--- config.mk ---
export PLATFORM = asap7
export DESIGN_NAME = mlp_sample_sequencer_flat
export DESIGN_NICKNAME = d
export VERILOG_FILES = /design/src/rtl/mlp_io_pkg.sv /design/src/rtl/mlp_sample_sequencer_if.sv /design/src/rtl/sat_counter.sv /design/src/rtl/mlp_sample_sequencer.sv /design/src/flat_wrapper.sv
export SDC_FILE = /design/constraint.sdc
export NUM_CORES = 1
export LEC_CHECK = 0
export BUFFER_PORTS_ARGS = -buffer_cell BUFx2_ASAP7_75t_R
export CAP_MARGIN = 20
export CORE_AREA = 1 1 12.2 12.4
export CORNER = WC
export CTS_BUF_LIST = BUFx8_ASAP7_75t_R BUFx16f_ASAP7_75t_R
export CTS_CLUSTER_DIAMETER = 15
export DETAILED_ROUTE_END_ITERATION = 8
export DIE_AREA = 0 0 13.2 13.4
export PLACE_DENSITY = 0.52
export SYNTH_ARGS = -nofsm -noshare
export SYNTH_HDL_FRONTEND = slang
export SYNTH_SLANG_ARGS = --single-unit
--- constraint.sdc ---
# times in ps, capacitances in fF
create_clock -name clk -period 590 [get_ports clk]
set_input_delay 29.5 -clock clk [delete_from_list [all_inputs] [get_ports clk]]
set_output_delay 29.5 -clock clk [all_outputs]
set_load 0.5 [all_outputs]
--- src/rtl/mlp_io_pkg.sv ---
// Shared types, default sizes and helpers for the MLP sample sequencer.
package mlp_io_pkg;

  typedef enum logic [1:0] {
    COLLECT = 2'd0,
    SETTLE  = 2'd1,
    EMIT    = 2'd2
  } seq_state_e;

  localparam int unsigned DEF_NUM_FEAT   = 4;
  localparam int unsigned DEF_FEAT_W     = 4;
  localparam int unsigned DEF_CLS_W      = 2;
  localparam int unsigned DEF_SETTLE_CYC = 2;
  localparam int unsigned DEF_CNT_W      = 16;

  // Bits needed to hold the settle down-counter load value SETTLE_CYC-1.
  function automatic int unsigned settle_cnt_w(input int unsigned settle_cyc);
    return (settle_cyc <= 1) ? 1 : $clog2(settle_cyc);
  endfunction

endpackage

--- src/rtl/mlp_sample_sequencer_if.sv ---
// Feature and result valid/ready streams of the sample sequencer.
interface mlp_sample_sequencer_if
  import mlp_io_pkg::*;
#(
  parameter int unsigned FEAT_W = DEF_FEAT_W,
  parameter int unsigned CLS_W  = DEF_CLS_W
) ();

  logic              feat_valid;
  logic              feat_ready;
  logic [FEAT_W-1:0] feat_data;
  logic [CLS_W-1:0]  lbl_data;

  logic              res_valid;
  logic              res_ready;
  logic [CLS_W-1:0]  res_class;
  logic              res_err;

  // Producer of features and consumer of results.
  modport master (
    output feat_valid, feat_data, lbl_data, res_ready,
    input  feat_ready, res_valid, res_class, res_err
  );

  // The sequencer side.
  modport slave (
    input  feat_valid, feat_data, lbl_data, res_ready,
    output feat_ready, res_valid, res_class, res_err
  );

endinterface

--- src/rtl/sat_counter.sv ---
// Saturating up-counter with a dominant synchronous clear.
module sat_counter #(
  parameter int unsigned W = 16
) (
  input  logic         clk,
  input  logic         rst,
  input  logic         clr,
  input  logic         inc,
  output logic [W-1:0] cnt
);

  // Clear beats increment; hold at all-ones once reached.
  always_ff @(posedge clk) begin
    if (rst || clr) begin
      cnt <= '0;
    end else if (inc && (cnt != '1)) begin
      cnt <= cnt + W'(1);
    end
  end

endmodule

--- src/rtl/mlp_sample_sequencer.sv ---
// Packs feature beats into the classifier input, waits for the classifier to settle,
// captures and checks its class, and returns the result with running counters.
module mlp_sample_sequencer
  import mlp_io_pkg::*;
#(
  parameter int unsigned NUM_FEAT   = DEF_NUM_FEAT,
  parameter int unsigned FEAT_W     = DEF_FEAT_W,
  parameter int unsigned CLS_W      = DEF_CLS_W,
  parameter int unsigned SETTLE_CYC = DEF_SETTLE_CYC,
  parameter int unsigned CNT_W      = DEF_CNT_W
) (
  input  logic                       clk,
  input  logic                       rst,
  mlp_sample_sequencer_if.slave      bus,
  output logic [NUM_FEAT*FEAT_W-1:0] cls_inp,
  input  logic [CLS_W-1:0]           cls_out,
  input  logic                       clr_cnt,
  output logic [CNT_W-1:0]           sample_cnt,
  output logic [CNT_W-1:0]           err_cnt
);

  localparam int unsigned IDX_W  = (NUM_FEAT > 1) ? $clog2(NUM_FEAT) : 1;
  localparam int unsigned SCNT_W = settle_cnt_w(SETTLE_CYC);
  localparam logic [IDX_W-1:0]  LAST_IDX    = IDX_W'(NUM_FEAT - 1);
  localparam logic [SCNT_W-1:0] SETTLE_LOAD = SCNT_W'(SETTLE_CYC - 1);

  seq_state_e        state_q;
  logic [IDX_W-1:0]  idx_q;
  logic [SCNT_W-1:0] settle_q;
  logic [CLS_W-1:0]  label_q;

  logic feat_fire;
  logic res_fire;

  assign feat_fire = bus.feat_valid & bus.feat_ready;
  assign res_fire  = bus.res_valid & bus.res_ready;

  // Sequencer FSM; every output it drives is a register.
  always_ff @(posedge clk) begin
    if (rst) begin
      state_q        <= COLLECT;
      idx_q          <= '0;
      settle_q       <= '0;
      label_q        <= '0;
      cls_inp        <= '0;
      bus.feat_ready <= 1'b1;
      bus.res_valid  <= 1'b0;
      bus.res_class  <= '0;
      bus.res_err    <= 1'b0;
    end else begin
      case (state_q)
        COLLECT: begin
          if (feat_fire) begin
            for (int k = 0; k < NUM_FEAT; k++) begin
              if (idx_q == IDX_W'(k)) begin
                cls_inp[k*FEAT_W +: FEAT_W] <= bus.feat_data;
              end
            end
            if (idx_q == LAST_IDX) begin
              label_q        <= bus.lbl_data;
              idx_q          <= '0;
              settle_q       <= SETTLE_LOAD;
              bus.feat_ready <= 1'b0;
              state_q        <= SETTLE;
            end else begin
              idx_q <= idx_q + IDX_W'(1);
            end
          end
        end

        SETTLE: begin
          if (settle_q == '0) begin
            // Out-of-range classes never equal a legal label, so they count as errors.
            bus.res_class <= cls_out;
            bus.res_err   <= (cls_out != label_q);
            bus.res_valid <= 1'b1;
            state_q       <= EMIT;
          end else begin
            settle_q <= settle_q - SCNT_W'(1);
          end
        end

        EMIT: begin
          if (res_fire) begin
            bus.res_valid  <= 1'b0;
            bus.feat_ready <= 1'b1;
            state_q        <= COLLECT;
          end
        end

        default: begin
          state_q        <= COLLECT;
          idx_q          <= '0;
          bus.feat_ready <= 1'b1;
          bus.res_valid  <= 1'b0;
        end
      endcase
    end
  end

  // Results delivered.
  sat_counter #(.W(CNT_W)) u_sample_cnt (
    .clk (clk),
    .rst (rst),
    .clr (clr_cnt),
    .inc (res_fire),
    .cnt (sample_cnt)
  );

  // Results delivered with a class/label mismatch.
  sat_counter #(.W(CNT_W)) u_err_cnt (
    .clk (clk),
    .rst (rst),
    .clr (clr_cnt),
    .inc (res_fire & bus.res_err),
    .cnt (err_cnt)
  );

endmodule
--- src/flat_wrapper.sv ---
// flat-port wrapper written by rule: the top's interface ports become plain ports
module mlp_sample_sequencer_flat import mlp_io_pkg::*;
#(
  parameter int unsigned NUM_FEAT   = DEF_NUM_FEAT,
  parameter int unsigned FEAT_W     = DEF_FEAT_W,
  parameter int unsigned CLS_W      = DEF_CLS_W,
  parameter int unsigned SETTLE_CYC = DEF_SETTLE_CYC,
  parameter int unsigned CNT_W      = DEF_CNT_W
)
  (clk, rst, cls_inp, cls_out, clr_cnt, sample_cnt, err_cnt, bus_feat_valid, bus_feat_data, bus_lbl_data, bus_res_ready, bus_feat_ready, bus_res_valid, bus_res_class, bus_res_err);
  mlp_sample_sequencer_if #(.FEAT_W(FEAT_W), .CLS_W(CLS_W)) bus_i ();
  input  logic clk;
  input  logic rst;
  output logic [NUM_FEAT*FEAT_W-1:0] cls_inp;
  input  logic [CLS_W-1:0] cls_out;
  input  logic clr_cnt;
  output logic [CNT_W-1:0] sample_cnt;
  output logic [CNT_W-1:0] err_cnt;
  input wire logic [$bits(bus_i.feat_valid)-1:0] bus_feat_valid;
  input wire logic [$bits(bus_i.feat_data)-1:0] bus_feat_data;
  input wire logic [$bits(bus_i.lbl_data)-1:0] bus_lbl_data;
  input wire logic [$bits(bus_i.res_ready)-1:0] bus_res_ready;
  output wire logic [$bits(bus_i.feat_ready)-1:0] bus_feat_ready;
  output wire logic [$bits(bus_i.res_valid)-1:0] bus_res_valid;
  output wire logic [$bits(bus_i.res_class)-1:0] bus_res_class;
  output wire logic [$bits(bus_i.res_err)-1:0] bus_res_err;
  assign bus_i.feat_valid = bus_feat_valid;
  assign bus_i.feat_data = bus_feat_data;
  assign bus_i.lbl_data = bus_lbl_data;
  assign bus_i.res_ready = bus_res_ready;
  assign bus_feat_ready = bus_i.feat_ready;
  assign bus_res_valid = bus_i.res_valid;
  assign bus_res_class = bus_i.res_class;
  assign bus_res_err = bus_i.res_err;
  mlp_sample_sequencer #(.NUM_FEAT(NUM_FEAT), .FEAT_W(FEAT_W), .CLS_W(CLS_W), .SETTLE_CYC(SETTLE_CYC), .CNT_W(CNT_W)) u_core (.clk(clk), .rst(rst), .bus(bus_i), .cls_inp(cls_inp), .cls_out(cls_out), .clr_cnt(clr_cnt), .sample_cnt(sample_cnt), .err_cnt(err_cnt));
endmodule
==> results, run 1 <==
- The smallest clock period supported by the final layout is computed as 456.8 ps.
- The floorplan has 41 rows.
- In this run the deepest clock path goes through 2 buffers.
- Clock-pin slew was measured on the worst setup and hold paths at 20 ps.
- Synthesis handed over a netlist of 342 instances.
- Cells fill 39.62% of the core in the end.
- Setup total negative slack on the finished layout was measured at 0 ps.
- Setup repair after global routing left no endpoint under its margin.
- The static power due to leakage is 0.6700 uW.
- The worst setup path is captured at a flip-flop.
- In this run, CTS created clock tree buffers numbering 9.
- Max-cap violations in this run came to 0.
- The worst hold path begins at bus_lbl_data[1].
- For this run, the leading register cell type out of synthesis is DFFHQNx1.
- The average wire per standard cell is 1.740 um.
- The top cell type by area accounts for 41.28% of the synthesized area.
- The number of storage elements in the synthesis netlist is 60.
- The post-cts sizing count is 0.
- Along the worst path, the maximum fanout reaches 15.
- Counting tap cells, the placed design contains a total of about 450 instances.
- The post-synthesis async set-or-reset flop share is 0%.
- Summing all multi-input logic gate instances after layout gives 18.98 um^2.
- The count of filler cells inserted in the layout is 642.
- The leading area contributor after synthesis is DFFHQNx1.
- Timing analysis after detailed placement gives a worst setup slack of approximately 130 ps.
- The fraction of the mapped netlist area in compound gates is 18.13%.
- The path class of the tightest hold or removal check is in -> reg.
- The fraction of layout instances using a drive strength above 1 is 37.98%.
- The floorplan step defined a die boundary enclosing 176.9 um^2.
- The final-report max-slew violation count is 0.
- Grouping stages by cell kind, the critical path spends the most delay in simple AND/OR/NAND/NOR gates.
- The total count of hold-check failures in the final report was 0.
- Summing the areas of all fa, ha and maj instances in the mapped netlist gives 0% of the synthesized area.
- Clock tree synthesis found a total of 60 sinks.
- The maximum vdd ir drop is about 0.0018 V.
- On the worst path, the slowest cell contributes a delay of around 120 ps.
- The standard cell area after detailed placement is 46.58 um^2.
- The netlist uses 31 different library cells.
- The count of synthesis-stage warnings from yosys is 1.
- The startpoint of the worst-slack reg-to-reg timing path is u_core.state_q[1].
- The final routed wirelength across all metal layers is approximately 820 um.
- The net count of the mapped netlist is 355.
- The final estimated routing congestion in global placement is approximately 0.52.
- The starting utilization of the core area is 34.42%.
- The first global-routing pass estimated 1322 um of wire.
- Registers take 17.50 um^2.
- Counting instances in the post-synthesis netlist gives the leading cell types as INVx1 (65), DFFHQNx1 (60), BUFx2 (30).
- 0 antenna diodes ended up in the layout.
- Clock tree synthesis selected as its root buffer the cell BUFx8.
- Walking the worst path, the cells encountered are INVx1, OR4x1, OR3x1, NAND2x1, OA211x2.
- The boundary pin count is 66.
- In this run the tool buffered the top-level ports with 65 buffer cells.
- The number of levels the H-tree was split into is 3.
- In the routed design, unresolved DRC markers number 0.
- The number of design-rule violations left by the first detailed-router iteration is slightly below 70.
- Based on the critical path, the design can be clocked at up to roughly 2200 MHz.
- The die extent in x is around 13 um.
- The post-synthesis area per instance is 0.1239 um^2.
- The ratio of total power to cell area is approximately 4000 nW/um^2.
- After the last flow step, the layout net total stands at 396.
- The first detailed-routing pass took 4 iterations.
- Global routing used under 10% of the available tracks.
- The TritonCTS clock tree is done.
- The count of nets left with antenna violations once routing finished came out at 0.
- The total buffers and inverters traversed by the critical path is 1.
- The netlist area before placement is approximately 42 um^2.
- The finished cells cover slightly below 50 um^2.
- The via total after detailed routing is 2885.
- Summing the areas of all and, or, nand and nor instances in the mapped netlist gives 22.50% of the synthesized area.
- The finished layout holds 469 standard cells, fillers aside.
- The worst setup path is of the reg -> reg kind.
- In the post-synthesis netlist, the biggest area contributors are DFFHQNx1 (41%), OA211x2 (6.9%), INVx1 (6.7%).
- Of the total synthesized cell area, the portion taken by XOR and XNOR cells is between 4 and 5%.
- The area growth from synthesis to layout is 15.10%.
- Setup violations remaining at the end of the flow were counted as 0.
- Across all setup checks in the final design, the least slack found is 133.2 ps.
- The proportion of synthesized chip area in sequential cells is 41.28%.
- The dominant combinational cell family by area after synthesis is simple AND/OR/NAND/NOR gates.
- Measured against its own limit, the worst slew margin works out to 38.52%.
- The nature of the critical path startpoint is a flip-flop.
- At the pin with the least slew margin, the transition time is 196.7 ps.
- The flow ran to the end, and the final reports show no timing, DRC or antenna violations.
- The slowest stage of the critical path belongs to the cell OR3x1.
- At the later pin of the worst-skew pair, clock insertion delay measures 73 ps.
- After layout, the worst path uses 77.43% of the clock period.
- The pin count of the biggest net entering global routing is 26.
- In the post-synthesis netlist, the cell with the most instances is INVx1.
- Using the TritonRoute via totals, the vias-per-cell ratio works out to 6.151.
- The die is approximately 13 um tall.
- Data on the critical path is required at its endpoint by 642 ps.
- The via count of the first global-routing pass came to roughly 2800.
- In this run the worst setup path begins at u_core.state_q[1].
- The HPWL after detailed placement is 617.1 um.
- The total overflow left after global routing is 0.
- The placeable core area is about 120 um^2.
- On the final layout, the worst clock skew is 3.462 ps.
- The data arrival time of the critical path is 509 ps.
[through the flow]
step	hold WS, ps	power [uW]
floorplan	47.58	112.7
global placement	73.55	115.1
detailed placement	73.13	115.0
CTS	5.311	197.6
global route	2.164	202.4
finish	7.295	196.4
[area by class of cell]
| type | instances | share of cell area [%] |
|---|---|---|
| clock inverter | 4 | 0.4184 |
| tap | 82 | 4.901 |
| timing repair buffer | 67 | 10.01 |
| multi-input combinational | 179 | 38.91 |
| sequential | 60 | 35.86 |
| clock buffer | 11 | 3.945 |
| inverter | 66 | 5.947 |
[cells in the final DEF (no fill, tap or decap), types with 12 or more instances in the layout]
cell / Yosys / routed
DFFHQNx1: 60 / 60
AO21x1: 13 / 13
INVx1: 65 / 67
BUFx2: 30 / 67
OA211x2: 25 / 25
OR4x1: 12 / 12
AND3x1: 16 / 16
NAND2x1: 16 / 16
OR3x1: 15 / 15
[flip-flops by register name, summed over array words and instances, names as in the netlist]
name / flops
u_core.idx_q: 2
u_core.state_q: 2
u_core.bus.feat_ready: 1
u_core.bus.res_class: 2
u_core.u_err_cnt.cnt: 16
u_core.label_q: 2
u_core.bus.res_err: 1
u_core.bus.res_valid: 1
u_core.u_sample_cnt.cnt: 16
u_core.settle_q: 1
u_core.cls_inp: 16
[worst paths after layout]
| path | cells after the start | slack [ps] | end |
|---|---|---|---|
| max | 5 | 133 | u_core.label_q[0] |
| min | 2 | 7 | u_core.label_q[1] |
| max reg2reg | 5 | 133 | u_core.label_q[0] |
| min reg2reg | 1 | 85 | u_core.u_err_cnt.cnt[15] |
[logic make-up (layout without fill, tap and decap cells)]
kind of cell,after synthesis,count (layout)
AOI/OAI and AO/OA,68,68
xor gates and xnor gates,11,11
buffers and inverters,103,148
DFF,60,60
and+or+nand+nor,100,100
[what timing repair did]
action	CTS	global route
setup buffers	0	0
hold endpoints to repair	4	0
hold buffers	1	0
[metal layers]
| layer | share of wire, % | up-vias | GRT usage [%] | wire, um |
|---|---|---|---|---|
| M7 | 0 | - | 0 | 0 |
| M2 | 44 | 1512 | 13.01 | 356 |
| M5 | 3.6 | 0 | 2.366 | 29 |
| M3 | 45 | 135 | 10.72 | 367 |
| M4 | 7.6 | 44 | 2.605 | 62 |
| M6 | 0 | 0 | 0 | 0 |
| M1 | - | 1194 | - | - |
[power breakdown]
part | switching [uW] | internal, uW | total, uW
Sequential | 1.08 | 97.8 | 99.0
Combinational | 6.29 | 6.16 | 12.9
Clock | 34.0 | 50.4 | 84.4
Total | 41.4 | 154 | 196
Power figures use the tool's default switching activity.
==> inputs of run 2 (changes only) <==
- ABC_AREA: unset -> 1
- CORE_AREA: 1 1 12.2 12.4 -> 1 1 12.9 13.1
- DIE_AREA: 0 0 13.2 13.4 -> 0 0 13.9 14.1
- clock period: 590 -> 470 ps (I/O delays scaled with it)
==> results, run 2 <==
- The critical path capture point type is a flip-flop.
- The number of levels the H-tree was split into is 3.
- The area growth from synthesis to layout is 19.40%.
- Together, buffers and inverters on the worst path number 2.
- The die is 13.90 um wide.
- Measured along the y axis, the die boundary spans 14.10 um.
- The number of placed instances, taps included, is 545.
- After detailed routing, the total wire length is 868 um.
- For this configuration, the core starts out at a cell density of 34.39%.
- The filler cells instantiated in the layout total 762.
- After detailed placement, the total cell area comes to approximately 55 um^2.
- The half-perimeter wire length of the detailed placement result is 681.6 um.
- The via density per instance is between 5 and 6.
- The M2 wire length is 376 um.
- The overall fraction of global-route tracks in use is 5.854%.
- On the worst path, the slowest cell contributes a delay of 92 ps.
- The leading area contributor after synthesis is DFFHQNx1.
- The total overflow reported by the global router is 0.
- The clock drives 60 sinks.
- The transition at the pin with the smallest max-transition slack is slightly below 200 ps.
- For this run, the number of Yosys warnings is 1.
- The critical path start-end classification is reg -> reg.
- The global-route wire length before repair is roughly 1400 um.
- The region available for standard cell placement spans 140.5 um^2.
- The fraction of layout instances using a drive strength above 1 is 33.33%.
- Across the run, the number of max-cap violations was 0.
- In this run, post-CTS hold repair placed 4 buffers.
- The tree is rooted in a BUFx8.
- Entering global routing, the biggest net connects 22 pins.
- The routed design uses about 65 um of M4 wire.
- The synthesized netlist cell count is 397.
- After clock tree synthesis, the clock-pin slew on the worst setup and hold paths is 22 ps.
- The final-report max-slew violation count was 0.
- The boundary pin count is 66.
- Setup repair after global routing left no endpoint under its margin.
- The data arrival time of the critical path is 459 ps.
- The number of unique standard cell types used by synthesis is 25.
- Dividing the final minimum period by the clock period gives 85.38%.
- The post-synthesis area per instance is 0.1217 um^2.
- The average wire per standard cell is 1.536 um.
- The commonest cells after synthesis are INVx1 (73), DFFHQNx1 (60), NOR2x1 (48).
- The final estimated routing congestion in global placement is around 0.52.
- The detailed router placed 3246 vias in this run.
- The required time of the worst setup path is 528 ps.
- The most numerous cell type found on the critical path is NOR2x2.
- Clock skew on the completed layout was measured at 4.022 ps.
- The static power due to leakage is around 0.73 uW.
- The count of buffers from port buffering is 65.
- The repair_antennas step left the layout with diodes totalling 0.
- The maximum achievable frequency is 2492 MHz.
- The largest registers in the layout are u_core.cls_inp (16), u_core.u_err_cnt.cnt (16), u_core.u_sample_cnt.cnt (16).
- The area of the die is 196.0 um^2.
- The worst slew margin relative to its limit is 38.06%.
- The total iterations of the first detailed-routing run is 2.
- The number of placement rows is 44.
- After routing, the total negative slack on setup checks comes to 0 ps.
- After routing the design area is 57.69 um^2.
- The multi-input combinational cells in the finished layout cover a total of 26.13 um^2.
- The worst-case clock buffer depth is 2.
- Leaving out fill and tap cells, the most frequent cell in the layout is INVx1.
- The nature of the critical path startpoint is a flip-flop.
- The slowest stage of the critical path is the DFFHQNx1 cell.
- The family with the most delay on the worst path is simple AND/OR/NAND/NOR gates.
- The cell area that synthesis handed to floorplanning was slightly below 50 um^2.
- The total number of nets in the final design is 485.
- Detailed routing placed a total of 390 um of wire on M3.
- The share of the Yosys chip area taken by registers is 36.21%.
- The number of cells in the finished layout apart from fillers is 565.
- The total count of hold-check failures in the final report was 0.
- Setup violations remaining at the end of the flow were counted as 0.
- After clock tree synthesis, the setup repair step added 0 buffers.
- Buffers inserted during clock tree synthesis total 9.
- The latest clock arrival within the worst-skew pair is 76 ps.
- In this run, synthesis produced a sequential element count of 60.
- The flow ran to the end, and the final reports show no timing, DRC or antenna violations.
- In the post-synthesis netlist, the biggest area contributors are DFFHQNx1 (36%), AOI21x1 (11%), NOR2x1 (8.7%).
- The number of design-rule violations left by the first detailed-router iteration is 28.
- The library cells used most frequently in the layout, excluding fill and tap cells, are INVx1 (75), BUFx2 (74), DFFHQNx1 (60), NOR2x1 (48), AOI21x1 (46).
- The critical-path maximum fanout is 21.
- The TritonCTS clock tree is done.
- After detailed routing, the number of remaining DRC violations is 0.
- The via count of the first global-routing pass came to 3166.
- The net count of the mapped netlist is 410.
- The top cell type's share of synthesized area is 36.21%.
- The maximum vdd ir drop is 0.001090 V.
- The worst hold path belongs to the class in -> reg.
- The critical path goes through NOR2x2, NAND2x2, NOR2x2, AOI21x1, BUFx6f, INVx1, OAI21x1, AND2x2.
- The count of nets left with antenna violations once routing finished came out at 0.
- The most numerous cell in the Yosys netlist is INVx1.
- The worst register-to-register path has a setup slack of 69 ps.
- The primary flip-flop cell chosen by synthesis mapping is DFFHQNx1.
- The ratio of total power to cell area is about 4500 nW/um^2.
- The post-synthesis async set-or-reset flop share is 0%.
- Counting I/O delays and the setup requirement, the final critical path takes 401.3 ps.
- Registers take 17.50 um^2.
- The post-cts sizing count is 0.
run 2: final timing paths:
path | from | end | depth (start not counted)
worst max register to register | u_core.u_sample_cnt.cnt[0] | u_core.u_sample_cnt.cnt[4] | 8
worst max-delay path | u_core.u_sample_cnt.cnt[0] | u_core.u_sample_cnt.cnt[4] | 8
worst min-delay path | bus_feat_data[0] | u_core.cls_inp[12] | 3
worst min register to register | u_core.u_err_cnt.cnt[11] | u_core.u_err_cnt.cnt[11] | 1
run 2: worst reg2reg max path: cells and delay by family (launching register included):
family | cells | stage delay, ps
AOI/OAI and AO/OA | 2 | 51
buffers and inverters | 2 | 94
DFF | 1 | 92
and+or+nand+nor | 4 | 148
run 2: cell families (layout without fill, tap and decap cells):
group	count (synthesis)	in the layout	synth area share, %
simple gates	121	121	25.38
buf+inv	90	170	9.716
flops	60	60	36.21
compound gates	121	121	27.04
xor+xnor	5	5	1.660
run 2: report_power, final:
part	switching (uW)	internal, uW	total, uW	leakage, uW
Clock	46.8	69.8	117	0.0436
Sequential	1.33	123	124	0.154
Combinational	10.9	9.48	20.9	0.532
Total	59.0	202	262	0.729
run 2: final cells by class:
type / instances / share of cell area (%)
clock inverters: 5 / 0.5054
well taps: 88 / 4.448
clock buffers: 11 / 3.589
multi-input cells: 247 / 45.29
flip-flops and latches: 60 / 30.33
inverters: 79 / 6.242
repair buffers: 75 / 9.603
run 2: per-stage QoR:
stage | setup slack (ps) | util (%) | hold slack (ps) | total power (uW)
finish | 68.71 | 41.06 | 2.476 | 261.9
global route | 47.36 | 41.06 | 0.9851 | 270.6
CTS | 66.74 | 41.06 | 1.850 | 265.0
detailed placement | 63.83 | 39.18 | 66.28 | 149.2
global placement | 71.63 | 39.18 | 66.17 | 149.1
floorplan | 102.5 | - | 40.64 | 143.9
run 2: routing by layer:
metal / part of all wire [%] / GRT usage [%] / vias up
M7: 0 / 0 / -
M6: 0 / 0 / 0
M5: 4.0 / 2.486 / 0
M4: 7.5 / 3.015 / 42
M3: 45 / 10.41 / 120
M2: 43 / 12.94 / 1688
M1: - / - / 1396
